### config.mk
export PLATFORM = ihp-sg13g2
export DESIGN_NAME = cond_fork_n
export DESIGN_NICKNAME = d
export VERILOG_FILES = /design/src/rtl/cond_fork_n.sv
export SDC_FILE = /design/constraint.sdc
export NUM_CORES = 1
export LEC_CHECK = 0
export BUFFER_PORTS_ARGS = -buffer_cell sg13g2_buf_1
export CAP_MARGIN = 20
export CORE_MARGIN = 20
export CORE_UTILIZATION = 30
export DETAILED_ROUTE_END_ITERATION = 10
export PLACE_DENSITY = 0.5
export SLEW_MARGIN = 20
export SYNTH_ARGS = -nofsm -noshare
export SYNTH_HDL_FRONTEND = slang
export SYNTH_SLANG_ARGS = --single-unit
### constraint.sdc
create_clock -name clk -period 1.3 [get_ports clk]
set_input_delay 0.13 -clock clk [delete_from_list [all_inputs] [get_ports clk]]
set_output_delay 0.13 -clock clk [all_outputs]
set_load 0.01 [all_outputs]
### src/rtl/cond_fork_n.sv
// Conditional fork: one upstream request fans out to the branches selected by
// valid, then frees upstream when any or all of them return (FREE_MODE).
module cond_fork_n #(
    parameter int unsigned N         = 3,
    parameter int unsigned FREE_MODE = 1,
    parameter int unsigned CNT_W     = 16
) (
    input  logic             clk,
    input  logic             rstn,
    input  logic             i_drive,
    output logic             o_free,
    input  logic [N-1:0]     valid,
    output logic [N-1:0]     o_driveNext,
    input  logic [N-1:0]     i_freeNext,
    output logic             o_busy,
    output logic             o_overrun,
    input  logic             i_clr_overrun,
    output logic [CNT_W-1:0] o_txn_cnt,
    output logic [1:0]       o_state
);

    typedef enum logic [1:0] {
        ST_IDLE     = 2'd0,
        ST_DISPATCH = 2'd1,
        ST_WAIT     = 2'd2,
        ST_FREE     = 2'd3
    } state_t;

    // Handshake: i_drive is a one-cycle request accepted only in IDLE; o_free
    // is a one-cycle completion pulse; branches see one-cycle o_driveNext
    // pulses and answer on i_freeNext (level or pulse), masked by P.
    state_t             r_state;
    logic [N-1:0]       r_pend;
    logic [N-1:0]       r_drive_next;
    logic               r_free;
    logic               r_busy;
    logic               r_overrun;
    logic [CNT_W-1:0]   r_txn_cnt;

    logic [N-1:0]       w_pend_left;
    logic               w_done;
    logic               w_drive_busy;

    assign w_pend_left  = r_pend & ~i_freeNext;
    assign w_done       = (FREE_MODE != 0) ? (w_pend_left == '0)
                                           : ((r_pend & i_freeNext) != '0);
    assign w_drive_busy = i_drive && (r_state != ST_IDLE);

    always_ff @(posedge clk or negedge rstn) begin
        if (!rstn) begin
            r_state      <= ST_IDLE;
            r_pend       <= '0;
            r_drive_next <= '0;
            r_free       <= 1'b0;
            r_busy       <= 1'b0;
            r_overrun    <= 1'b0;
            r_txn_cnt    <= '0;
        end else begin
            r_drive_next <= '0;
            r_free       <= 1'b0;
            // A new overrun beats a simultaneous clear.
            if (w_drive_busy)
                r_overrun <= 1'b1;
            else if (i_clr_overrun)
                r_overrun <= 1'b0;
            case (r_state)
                ST_IDLE: begin
                    if (i_drive) begin
                        r_pend <= valid;
                        r_busy <= 1'b1;
                        if (valid != '0) begin
                            r_state      <= ST_DISPATCH;
                            r_drive_next <= valid;
                        end else begin
                            r_state   <= ST_FREE;
                            r_free    <= 1'b1;
                            r_txn_cnt <= r_txn_cnt + CNT_W'(1);
                        end
                    end
                end
                ST_DISPATCH, ST_WAIT: begin
                    if (w_done) begin
                        // In any-mode the stragglers are dropped by clearing P.
                        r_state   <= ST_FREE;
                        r_free    <= 1'b1;
                        r_pend    <= '0;
                        r_txn_cnt <= r_txn_cnt + CNT_W'(1);
                    end else begin
                        r_state <= ST_WAIT;
                        r_pend  <= w_pend_left;
                    end
                end
                ST_FREE: begin
                    r_state <= ST_IDLE;
                    r_busy  <= 1'b0;
                end
                default: begin
                    r_state <= ST_IDLE;
                    r_busy  <= 1'b0;
                end
            endcase
        end
    end

    assign o_free      = r_free;
    assign o_driveNext = r_drive_next;
    assign o_busy      = r_busy;
    assign o_overrun   = r_overrun;
    assign o_txn_cnt   = r_txn_cnt;
    assign o_state     = r_state;

endmodule
# Yosys cells after proc, flatten, opt, wreduce, memory -nomap -nowiden

Index checks and enable logic that the tools add are counted.

Input port bits: 10
Memories kept: 0
Bits in writable memories: 0
Flip-flop bits (word level): 27
Bits in latches: 0
Memory bits (read-only): 0

Reduce and logical (&&, ||, !) cells: 12
Order comparisons: 0
Bitwise operators: 2
Shift operators: 0
Eq/ne operators: 6
Multiplexer cells: 22
Divide/modulo/power cells: 0
$add $sub $neg: 1
Multiply operators: 0

Operator list:

| cell                                          | number |
|---|---|
| two-way mux 16 bit                            | 3 |
| case mux 16 bit (2 select lines)              | 1 |
| adder 16 x 1 -> 16 bit, second input constant | 1 |
| two-way mux 3 bit                             | 5 |
| nonzero test 2 bit                            | 4 |
| two-way mux 1 bit                             | 7 |
| != test 2 bit, second input constant          | 3 |
| case mux 2 bit (3 select lines)               | 1 |
| case mux 3 bit (2 select lines)               | 1 |
| == test 2 bit, second input constant          | 2 |
| two-way mux 2 bit                             | 2 |
| case mux 1 bit (2 select lines)               | 2 |
| AND reduction 2 bit                           | 2 |
| AND reduction 4 bit                           | 1 |
| AND 3 bit                                     | 1 |
| logical NOT 3 bit                             | 1 |
| NOT 3 bit                                     | 1 |
| nonzero test 3 bit                            | 1 |
| == test 2 x 1 -> 1 bit, second input constant | 1 |
| logical NOT 2 bit                             | 1 |
| OR reduction 2 bit                            | 1 |
| logical AND 1 bit                             | 1 |

# Longest topological paths before layout

Gate-level depths: netlist of run 1.

Depth in word-level cells: 5
Depth in mapped cells: 7

# Worst setup path after synthesis of run 1

No wires, ideal clock.

Path kind: reg2reg
Start point: register r_state[0], in the netlist o_state[0]
End point: register r_txn_cnt[13], in the netlist o_txn_cnt[13]
Path slack: 0.165 ns
Stages on the path, launching flop included: 8
Period minus slack after synthesis: 1.135 ns
Arrival: 1.012 ns
Data required time: 1.176 ns
Path through: dfrbpq_1 > buf_16 > nor2_2 > nand2_2 > a221oi_1 > buf_4 > nand4_1 > xnor2_1

Word-level cells in the longest chain between the ends: 4
Elaborated cells on any way between the ends: 10

RTL lines:

| what                                                          | RTL line | RTL |
|---|---|---|
| start: declaration                                            | 32       | `state_t r_state;` |
| start signal: assignment                                      | 51       | `r_state <= ST_IDLE;` |
| start signal: assignment                                      | 72       | `r_state <= ST_DISPATCH;` |
| start signal: assignment                                      | 75       | `r_state <= ST_FREE;` |
| == test 2 x 1 -> 1 bit or == test 2 bit (tied branches)       | 66       | `case (r_state)` |
| OR reduction 2 bit                                            | 66       |  |
| != test 2 bit (no line) or nonzero test 2 bit (tied branches) | n/a      |  |
| AND reduction 4 bit (no line)                                 | n/a      |  |
| end signal: assignment                                        | 77       | `r_txn_cnt <= r_txn_cnt + CNT_W'(1);` |
| end signal: assignment                                        | 87       | `r_txn_cnt <= r_txn_cnt + CNT_W'(1);` |
| end: declaration                                              | 38       | `logic [CNT_W-1:0] r_txn_cnt;` |

Parallel ways exist; a longest one is shown, timed or not.
A chain may end at the register's enable or synchronous reset.

# Worst setup path after layout of run 1

Start point: register r_state[1], in the netlist o_state[1]
End point: register r_txn_cnt[13], in the netlist o_txn_cnt[13]

Same word-level chain as after synthesis.

==> reports/metrics.csv, run 1 <==
metric;value;unit
hold_path_startpoint;valid[1];
yosysTopAreaCell;dfrbpq_1;
synth_area_leaders;dfrbpq_1 59%, xnor2_1 9.7%, nand3_1 4.0%;
std_cell_rows;22;
worstPathMaxFanout;8;
grt_pass1_wl;6.26;mm
ys.flop_type;dfrbpq_1;
cts.sinks;27;
swShare;24.9;%
drv_fanout;0;
avgSynthCellArea;19.6;sq um
drv_slew;0;
seq_area_frac_synth;58.7;%
cts_hold_buf;0;
setup_viol;0;
num_io_pins;34;
drive_above_1_share;7.88;%
yosys_warnings;1;
track_usage;3.58;%
rsz0062_at_grt;false;
worstMarginPinSlew;0.211;ns
p_total;2.51;mW
syn_inst;115;
cp-startpoint;o_state[1]$_DFFE_PN0P_;
dpl.hpwl;3.07;mm
wl;3.87;mm
vias;910;
peakVddDrop;33800;uV
antenna_found_initial;0;
ys_seq_elements;27;
clockRootBuffer;buf_4;
max_cap_viol_count;0;
reg2reg_from;o_state[1]$_DFFE_PN0P_;
power_density;960;nW/um^2
wire_per_inst;23.5;um
cts_made_buffers;5;
required;1.38;ns
fillers;483;
postRouteAntennaNets;0;
power_frac_clock;12.6;%
synthesis.nets;125;
clk_pin_slew;0.05;ns
core-area;7190;sq um
portBuffers;33;
grt_pass1_vias;960;
syn_to_final_growth;16.0;%
critPathArrivalTime;1.27;ns
final.min_clock_period;1.19;ns
start_util;31.3;%
grt_max_degree;9;
max_freq;843;MHz
clk_path_buf_depth;2;
viasPerCell;5.52;
num-nets-final;176;
start_kind;flop;
route.detailed.drc;0;
drtIter0Drc;31;
synth_area;2250;sq um
p_sw;0.624;mW
worstSetupPathType;flop to flop;
worst_clock_skew;0.00545;ns
drtPass1Iterations;4;
nWellTaps;0;
antenna_cells;0;
fp.dieH;127;um
power_frac_comb;23.9;%
slew_headroom;91.6;%
dp_cells;155;
finalCritPeriodShare;91.2;%
overflow;0;
p_leak;292;nW
yosysUniqueCellTypes;24;
place.gp.congestion;0.474;
status;finished, final reports clean;
htree_levels;2;
dieArea;16000;sq um
synth_commonest_cells;27 x dfrbpq_1, 15 x xnor2_1, 10 x nand3_1, 9 x nand2_1;
die_w;127;um
synth_top_cell_area_share;58.7;%
tns;0;ns
intPower;1.88;mW
final_cells;165;
worst_setup_path_end_kind;flop;
hold_path_class;input pin to flop;
cts_tree;built;
p_seq_share;63.5;%
clk_latency;0.20;ns
final_hold_viol_count;0;
synth.most_common_cell;dfrbpq_1;
-- final cells by class --
cell class              instances  area (sq um)  share of cell area, %
clock inverters                 1          5.44                  0.208
multi-input cells              76           806                   30.9
repair buffers                 49           361                   13.8
inverters                       7          38.1                   1.46
flip-flops and latches         27          1330                   50.9
clock buffers                   5          72.6                   2.78
-- per-stage QoR --
stage	setup slack [ns]	instance area [sq um]	hold WS (ns)	utilization (%)
after floorplan	0.165	2250	0.226	-
after global placement	0.101	2500	0.269	34.8
after detailed placement	0.0634	2500	0.274	34.8
after CTS	0.0455	2580	0.0973	35.9
after global routing	0.00556	2610	0.0937	36.3
final	0.114	2610	0.101	36.3
-- flip-flops by register name, indices dropped and copies added, names as in the netlist --
signal,count
r_pend,3
o_busy,1
o_free,1
o_txn_cnt,16
o_state,2
o_driveNext,3
o_overrun,1
-- layer usage --
layer	GRT usage, %	vias up	routed length (um)
Metal1	-	504	-
Metal2	9.24	400	2160
Metal5	0	-	0
Metal4	0	0	22
Metal3	5.55	6	1690
-- kinds of logic (layout without fill, tap and decap cells) --
logic type | after synthesis | count (layout) | synth area share, %
simple gates | 44 | 44 | 18.0
xor+xnor | 17 | 17 | 11.0
flops | 27 | 27 | 58.7
compound gates | 15 | 15 | 6.85
buf+inv | 12 | 62 | 5.48
-- repair_timing --
item | in CTS | in global routing
setup buffers | 0 | 4
setup endpoints to repair | 0 | 6
gates resized for setup | 0 | 3
-- cells in the final DEF (no fill, tap or decap), types with 3 or more instances in the layout --
cell type	synthesis	layout
nand2b_1	6	6
nand4_1	4	4
buf_4	1	5
buf_1	1	46
a21oi_1	7	7
and2_1	6	6
inv_1	7	8
xnor2_1	15	15
nand3_1	10	10
buf_2	2	3
dfrbpq_1	27	24
nand2_1	9	9
dfrbpq_2	0	3
o21ai_1	4	4
-- worst paths after layout --
kind,endpoint,slack (ns),cells after the start
min reg2reg,o_txn_cnt[15]$_DFFE_PN0P_,0.28,1
min,o_driveNext[1]$_DFF_PN0_,0.10,2
max,o_txn_cnt[13]$_DFFE_PN0P_,0.11,7
max reg2reg,o_txn_cnt[13]$_DFFE_PN0P_,0.11,7
min in group asynchronous,o_driveNext[1]$_DFF_PN0_,0.24,1
max in group asynchronous,o_txn_cnt[14]$_DFFE_PN0P_,0.72,3
-- critical path, cell delays in order, from the launching register on --
cell and delay [ns]:
dfrbpq_2 0.24, buf_1 0.14, a21oi_1 0.05, a221oi_1 0.16
buf_2 0.14, buf_1 0.09, nand4_1 0.13, xnor2_1 0.12
-- power by group through the flow --
stage               Sequential [mW]  Clock [mW]  Combinational [mW]
floorplan                      1.62           0               0.413
global placement               1.60           0               0.602
detailed placement             1.60           0               0.603
CTS                            1.59       0.327               0.609
global route                   1.62       0.351               0.688
finish                         1.59       0.316               0.600
No activity file was read; power rests on OpenSTA's default activity.
==> inputs of run 2 (changes only) <==
Settings changed: CAP_MARGIN 20 to 30, PLACE_DENSITY 0.5 to 0.55.
==> reports/metrics.csv, run 2 (synthesis results as in run 1) <==
metric;value;unit;change
required;1.37;ns;about the same
worstSetupPathType;flop to flop;;
final_hold_viol_count;0;;unchanged
largest_reg_flops;16;;unchanged
grt_pass1_vias;962;;+0.21%
antenna_cells;0;;unchanged
start_kind;flop;;
fp.dieH;127;um;unchanged
start_util;31.3;%;unchanged
p_leak;291;nW;-0.44%
num-nets-final;174;;-1.1%
min_to;o_driveNext[0]$_DFF_PN0_;;
slew_headroom;86.1;%;-5.5 points
vias;893;;-1.9%
layout_setup_ws;0.0874;ns;-0.0266 ns
worstPathMaxFanout;6;;-2
place.gp.congestion;0.465;;-1.9%
max_freq;825;MHz;-2.2%
finalCritPeriodShare;93.3;%;+2.0 points
clockRootBuffer;buf_4;;
worst_setup_path_end_kind;flop;;
dpl.hpwl;3.16;mm;+2.9%
reg2reg_from;o_txn_cnt[1]$_DFFE_PN0P_;;
peakVddDrop;6510;uV;-81%
path_buf_inv;2;;-1
wl_metal2;2.21;mm;+2.5%
final.min_clock_period;1.21;ns;+0.0266 ns
route.detailed.drc;0;;unchanged
clk_latency;0.19;ns;about the same
worstPathCellList;and3_1 -> nand4_1 -> a221oi_1 -> buf_2 -> buf_1 -> nand4_1 -> xnor2_1;;
cpPeakStageDelay;0.22;ns;-0.02 ns
mostFrequentLayoutCells;46 x buf_1, 26 x dfrbpq_1, 15 x xnor2_1;;
slowest_stage;dfrbpq_1;;
syn_to_final_growth;15.0;%;
dieArea;16000;sq um;unchanged
overflow;0;;unchanged
power_density;962;nW/um^2;+0.19%
antenna_found_initial;0;;unchanged
grt_max_degree;9;;unchanged
drtPass1Iterations;4;;unchanged
wire_per_inst;23.2;um;-1.0%
status;finished, final reports clean;;
reg2regPathDepth;7;;unchanged
die_w;127;um;unchanged
cts_tree;built;;
num_io_pins;34;;unchanged
cts.sinks;27;;unchanged
tns;0;ns;unchanged
drv_slew;0;;unchanged
metal4RoutedLength;64;um;+190%
nWellTaps;0;;unchanged
drtIter0Drc;39;;+26%
worstMarginPinSlew;0.348;ns;+0.137 ns
critical-path-top-delay-family;simple AND/OR/NAND/NOR gates;;
hold_path_class;input pin to flop;;
drive_above_1_share;5.52;%;-2.4 points
cts_made_buffers;5;;unchanged
clk_pin_slew;0.05;ns;about the same
hold_depth;2;;unchanged
rsz0062_at_grt;false;;
path_common_cell;nand4_1;;
worst_clock_skew;0.00364;ns;-0.00182 ns
std_cell_rows;22;;unchanged
cp-startpoint;o_txn_cnt[1]$_DFFE_PN0P_;;
max_cap_viol_count;0;;unchanged
preCtsSetupSlack;0.0469;ns;-0.0165 ns
viasPerCell;5.48;;-0.66%
wl_metal3;1.51;mm;-11%
worstReg2RegEnd;o_txn_cnt[13]$_DFFE_PN0P_;;
track_usage;3.38;%;-0.20 points
p_total;2.49;mW;-0.65%
wl;3.79;mm;-2.2%
drv_fanout;0;;unchanged
portBuffers;33;;unchanged
critPathArrivalTime;1.29;ns;+0.02 ns
htree_levels;2;;unchanged
layout_commonest_cell;buf_1;;
final_cells;163;;-1.2%
cts_hold_buf;0;;unchanged
top_layer;Metal4;;
postRouteAntennaNets;0;;unchanged
setup_viol;0;;unchanged
grt_pass1_wl;5.94;mm;-5.1%
core-area;7190;sq um;unchanged
clk_path_buf_depth;2;;unchanged
ff2ff_setup_slack;0.09;ns;-0.03 ns
dp_cells;154;;-0.65%
hold_path_startpoint;valid[0];;
run 2: cell count changes in the layout (fill, tap and decap cells not counted):
cell and change:
dfrbpq_2 -2, buf_2 -2, dfrbpq_1 +2
run 2: per-stage QoR:
stage | instance area, sq um | hold slack [ns] | util (%)
2_1_floorplan | 2250 | 0.226 | -
5_1_grt | 2590 | 0.111 | 36.0
3_5_place_dp | 2490 | 0.273 | 34.6
4_1_cts | 2570 | 0.107 | 35.7
3_3_place_gp | 2490 | 0.270 | 34.6
6_report | 2590 | 0.111 | 36.0
run 2: what timing repair did:
action / CTS / global route
setup buffers: 0 / 3
gates resized for setup: 0 / 1
endpoints found under the setup margin: 0 / 2
run 2: how the worst max path moves through the flow:
stage / cells past startpoint / end / slack, ns
after floorplan: 7 / o_txn_cnt[13]$_DFFE_PN0P_ / 0.16
after global placement: 7 / o_txn_cnt[7]$_DFFE_PN0P_ / 0.12
after detailed placement: 7 / o_txn_cnt[7]$_DFFE_PN0P_ / 0.05
after CTS: 7 / o_txn_cnt[7]$_DFFE_PN0P_ / 0.03
after global routing: 7 / o_txn_cnt[13]$_DFFE_PN0P_ / 0.004
final: 7 / o_txn_cnt[13]$_DFFE_PN0P_ / 0.09
run 2: area by class of cell:
type	count	area [sq um]
inverter	7	38.1
sequential	27	1320
fill	493	4600
multi-input combinational	76	806
clock buffer	5	72.6
timing repair buffer	47	343
clock inverter	1	5.44
run 2: metal layers:
metal | vias to the layer above | GRT usage (%)
Metal1 | 507 | -
Metal2 | 375 | 9.18
Metal3 | 11 | 4.90
Metal4 | 0 | 0
Metal5 | - | 0
run 2: where the power goes:
group	internal (mW)	total [mW]	switching, mW
Combinational	0.262	0.587	0.325
Clock	0.144	0.305	0.161
Sequential	1.46	1.60	0.136
==> inputs of run 3 (changes only) <==
==> constraint.sdc (replaced) <==
create_clock -name clk -period 1.3 [get_ports clk]
set_input_delay 0.26 -clock clk [delete_from_list [all_inputs] [get_ports clk]]
set_output_delay 0.26 -clock clk [all_outputs]
set_load 0.01 [all_outputs]
==> reports/metrics.csv, run 3 (synthesis results as in run 1) <==
metric;value;unit;change
hold_path_class;input pin to flop;;
preCtsSetupSlack;-0.00264;ns;-0.0495 ns
worstPathCellList;nor2_2 -> nand2_2 -> a221oi_1 -> buf_4 -> buf_1 -> buf_1 -> nand3_1 -> xnor2_1;;
slowest_stage;dfrbpq_1;;
p_leak;293;nW;+0.78%
grt_max_degree;9;;unchanged
overflow;0;;unchanged
start_util;31.3;%;unchanged
track_usage;3.61;%;+0.23 points
place.gp.congestion;0.466;;+0.24%
clk_latency;0.19;ns;about the same
cts_hold_buf;0;;unchanged
clockRootBuffer;buf_4;;
portBuffers;33;;unchanged
path_common_cell;buf_1;;
syn_to_final_growth;17.2;%;
antenna_cells;0;;unchanged
cpPeakStageDelay;0.25;ns;+0.03 ns
dp_cells;155;;+0.65%
drive_above_1_share;8.43;%;+2.9 points
nWellTaps;0;;unchanged
cts_tree;built;;
clk_pin_slew;0.05;ns;about the same
grt_pass1_vias;953;;-0.94%
max_freq;845;MHz;+2.4%
worstPathMaxFanout;8;;+2
finalCritPeriodShare;91.1;%;-2.2 points
peakVddDrop;11300;uV;+74%
cts.sinks;27;;unchanged
drv_fanout;0;;unchanged
dpl.hpwl;3.14;mm;-0.59%
drv_slew;0;;unchanged
num-nets-final;177;;+1.7%
critPathArrivalTime;1.26;ns;-0.03 ns
htree_levels;2;;unchanged
worstSetupPathDepth;8;;+1
layout_setup_ws;0.116;ns;+0.0288 ns
drtIter0Drc;47;;+21%
route.detailed.drc;0;;unchanged
final_hold_viol_count;0;;unchanged
die_w;127;um;unchanged
mostFrequentLayoutCells;47 x buf_1, 24 x dfrbpq_1, 15 x xnor2_1;;
grt_pass1_wl;6.28;mm;+5.7%
reg2regPathDepth;8;;+1
largest_reg_flops;16;;unchanged
wl_metal3;1.56;mm;+3.6%
worstMarginPinSlew;0.214;ns;-0.134 ns
viasPerCell;5.54;;+1.1%
vias;919;;+2.9%
place_area;2520;sq um;+1.2%
antenna_found_initial;0;;unchanged
max_cap_viol_count;0;;unchanged
worst_setup_path_end_kind;flop;;
drtPass1Iterations;4;;unchanged
setup_viol;0;;unchanged
std_cell_rows;22;;unchanged
dieArea;16000;sq um;unchanged
critical-path-top-delay-family;buffers and inverters;;
layout_commonest_cell;buf_1;;
rsz0062_at_grt;false;;
finish.utilization;36.7;%;+0.68 points
wl;3.96;mm;+4.7%
fin_area;2640;sq um;+1.9%
final_cells;166;;+1.8%
cts_made_buffers;5;;unchanged
wl_metal2;2.31;mm;+4.1%
worstSetupPathType;flop to flop;;
status;finished, final reports clean;;
metal4RoutedLength;97;um;+52%
hold_depth;2;;unchanged
final.min_clock_period;1.18;ns;-0.0288 ns
fp.dieH;127;um;unchanged
power_density;959;nW/um^2;-0.33%
path_buf_inv;3;;+1
required;1.38;ns;about the same
core-area;7190;sq um;unchanged
postRouteAntennaNets;0;;unchanged
slew_headroom;91.5;%;+5.4 points
worst_clock_skew;0.00365;ns;+0.0000155 ns
wire_per_inst;23.9;um;+2.8%
num_io_pins;34;;unchanged
clk_path_buf_depth;2;;unchanged
start_kind;flop;;
run 3: cell count changes in the layout (fill, tap and decap cells not counted), sizes merged:
cell  previous run  this run
buf             52        55
run 3: per-layer routing:
| layer | global-route usage, % | vias to the layer above | part of all wire (%) |
|---|---|---|---|
| Metal5 | 0 | - | 0 |
| Metal4 | 0 | 0 | 2.4 |
| Metal3 | 5.08 | 14 | 39 |
| Metal2 | 10.0 | 395 | 58 |
| Metal1 | - | 510 | - |
run 3: cell type report:
class | instances | area (sq um)
multi-input combinational | 76 | 806
inverter | 7 | 38.1
clock inverter | 1 | 5.44
clock buffer | 5 | 72.6
sequential | 27 | 1330
timing repair buffer | 50 | 388
fill | 472 | 4550
run 3: worst reg2reg max path, stage by stage (launching register included):
cell      delay [ns]
dfrbpq_1        0.25
nor2_2          0.11
nand2_2         0.08
a221oi_1        0.15
buf_4           0.15
buf_1           0.07
buf_1           0.06
nand3_1         0.08
xnor2_1         0.10
run 3: path summary, 6_finish.rpt:
path,start,endpoint,slack [ns]
max in group asynchronous,rstn,r_pend[2]$_DFFE_PN0P_,0.66
worst min register to register,o_txn_cnt[15]$_DFFE_PN0P_,o_txn_cnt[15]$_DFFE_PN0P_,0.29
worst min-delay path,valid[2],o_driveNext[2]$_DFF_PN0_,0.24
worst max-delay path,o_state[1]$_DFFE_PN0P_,o_txn_cnt[11]$_DFFE_PN0P_,0.12
min in group asynchronous,rstn,o_free$_DFF_PN0_,0.36
worst max register to register,o_state[1]$_DFFE_PN0P_,o_txn_cnt[11]$_DFFE_PN0P_,0.12
run 3: repair_timing:
| item | CTS | global route |
|---|---|---|
| endpoints found under the setup margin | 0 | 2 |
| gates resized for setup | 0 | 4 |
| setup buffers | 0 | 5 |
run 3: power breakdown:
| group | switching [mW] | internal [mW] |
|---|---|---|
| Combinational | 0.334 | 0.282 |
| Clock | 0.165 | 0.144 |
| Sequential | 0.135 | 1.47 |
| Total | 0.634 | 1.89 |
run 3: per-stage QoR:
step	hold slack (ns)	TNS (ns)	total power, mW
after global routing	0.238	0	2.68
final	0.241	0	2.53
after CTS	0.230	0	2.54
after global placement	0.270	0	2.20
after detailed placement	0.275	-0.00264	2.23
after floorplan	0.281	0	2.03
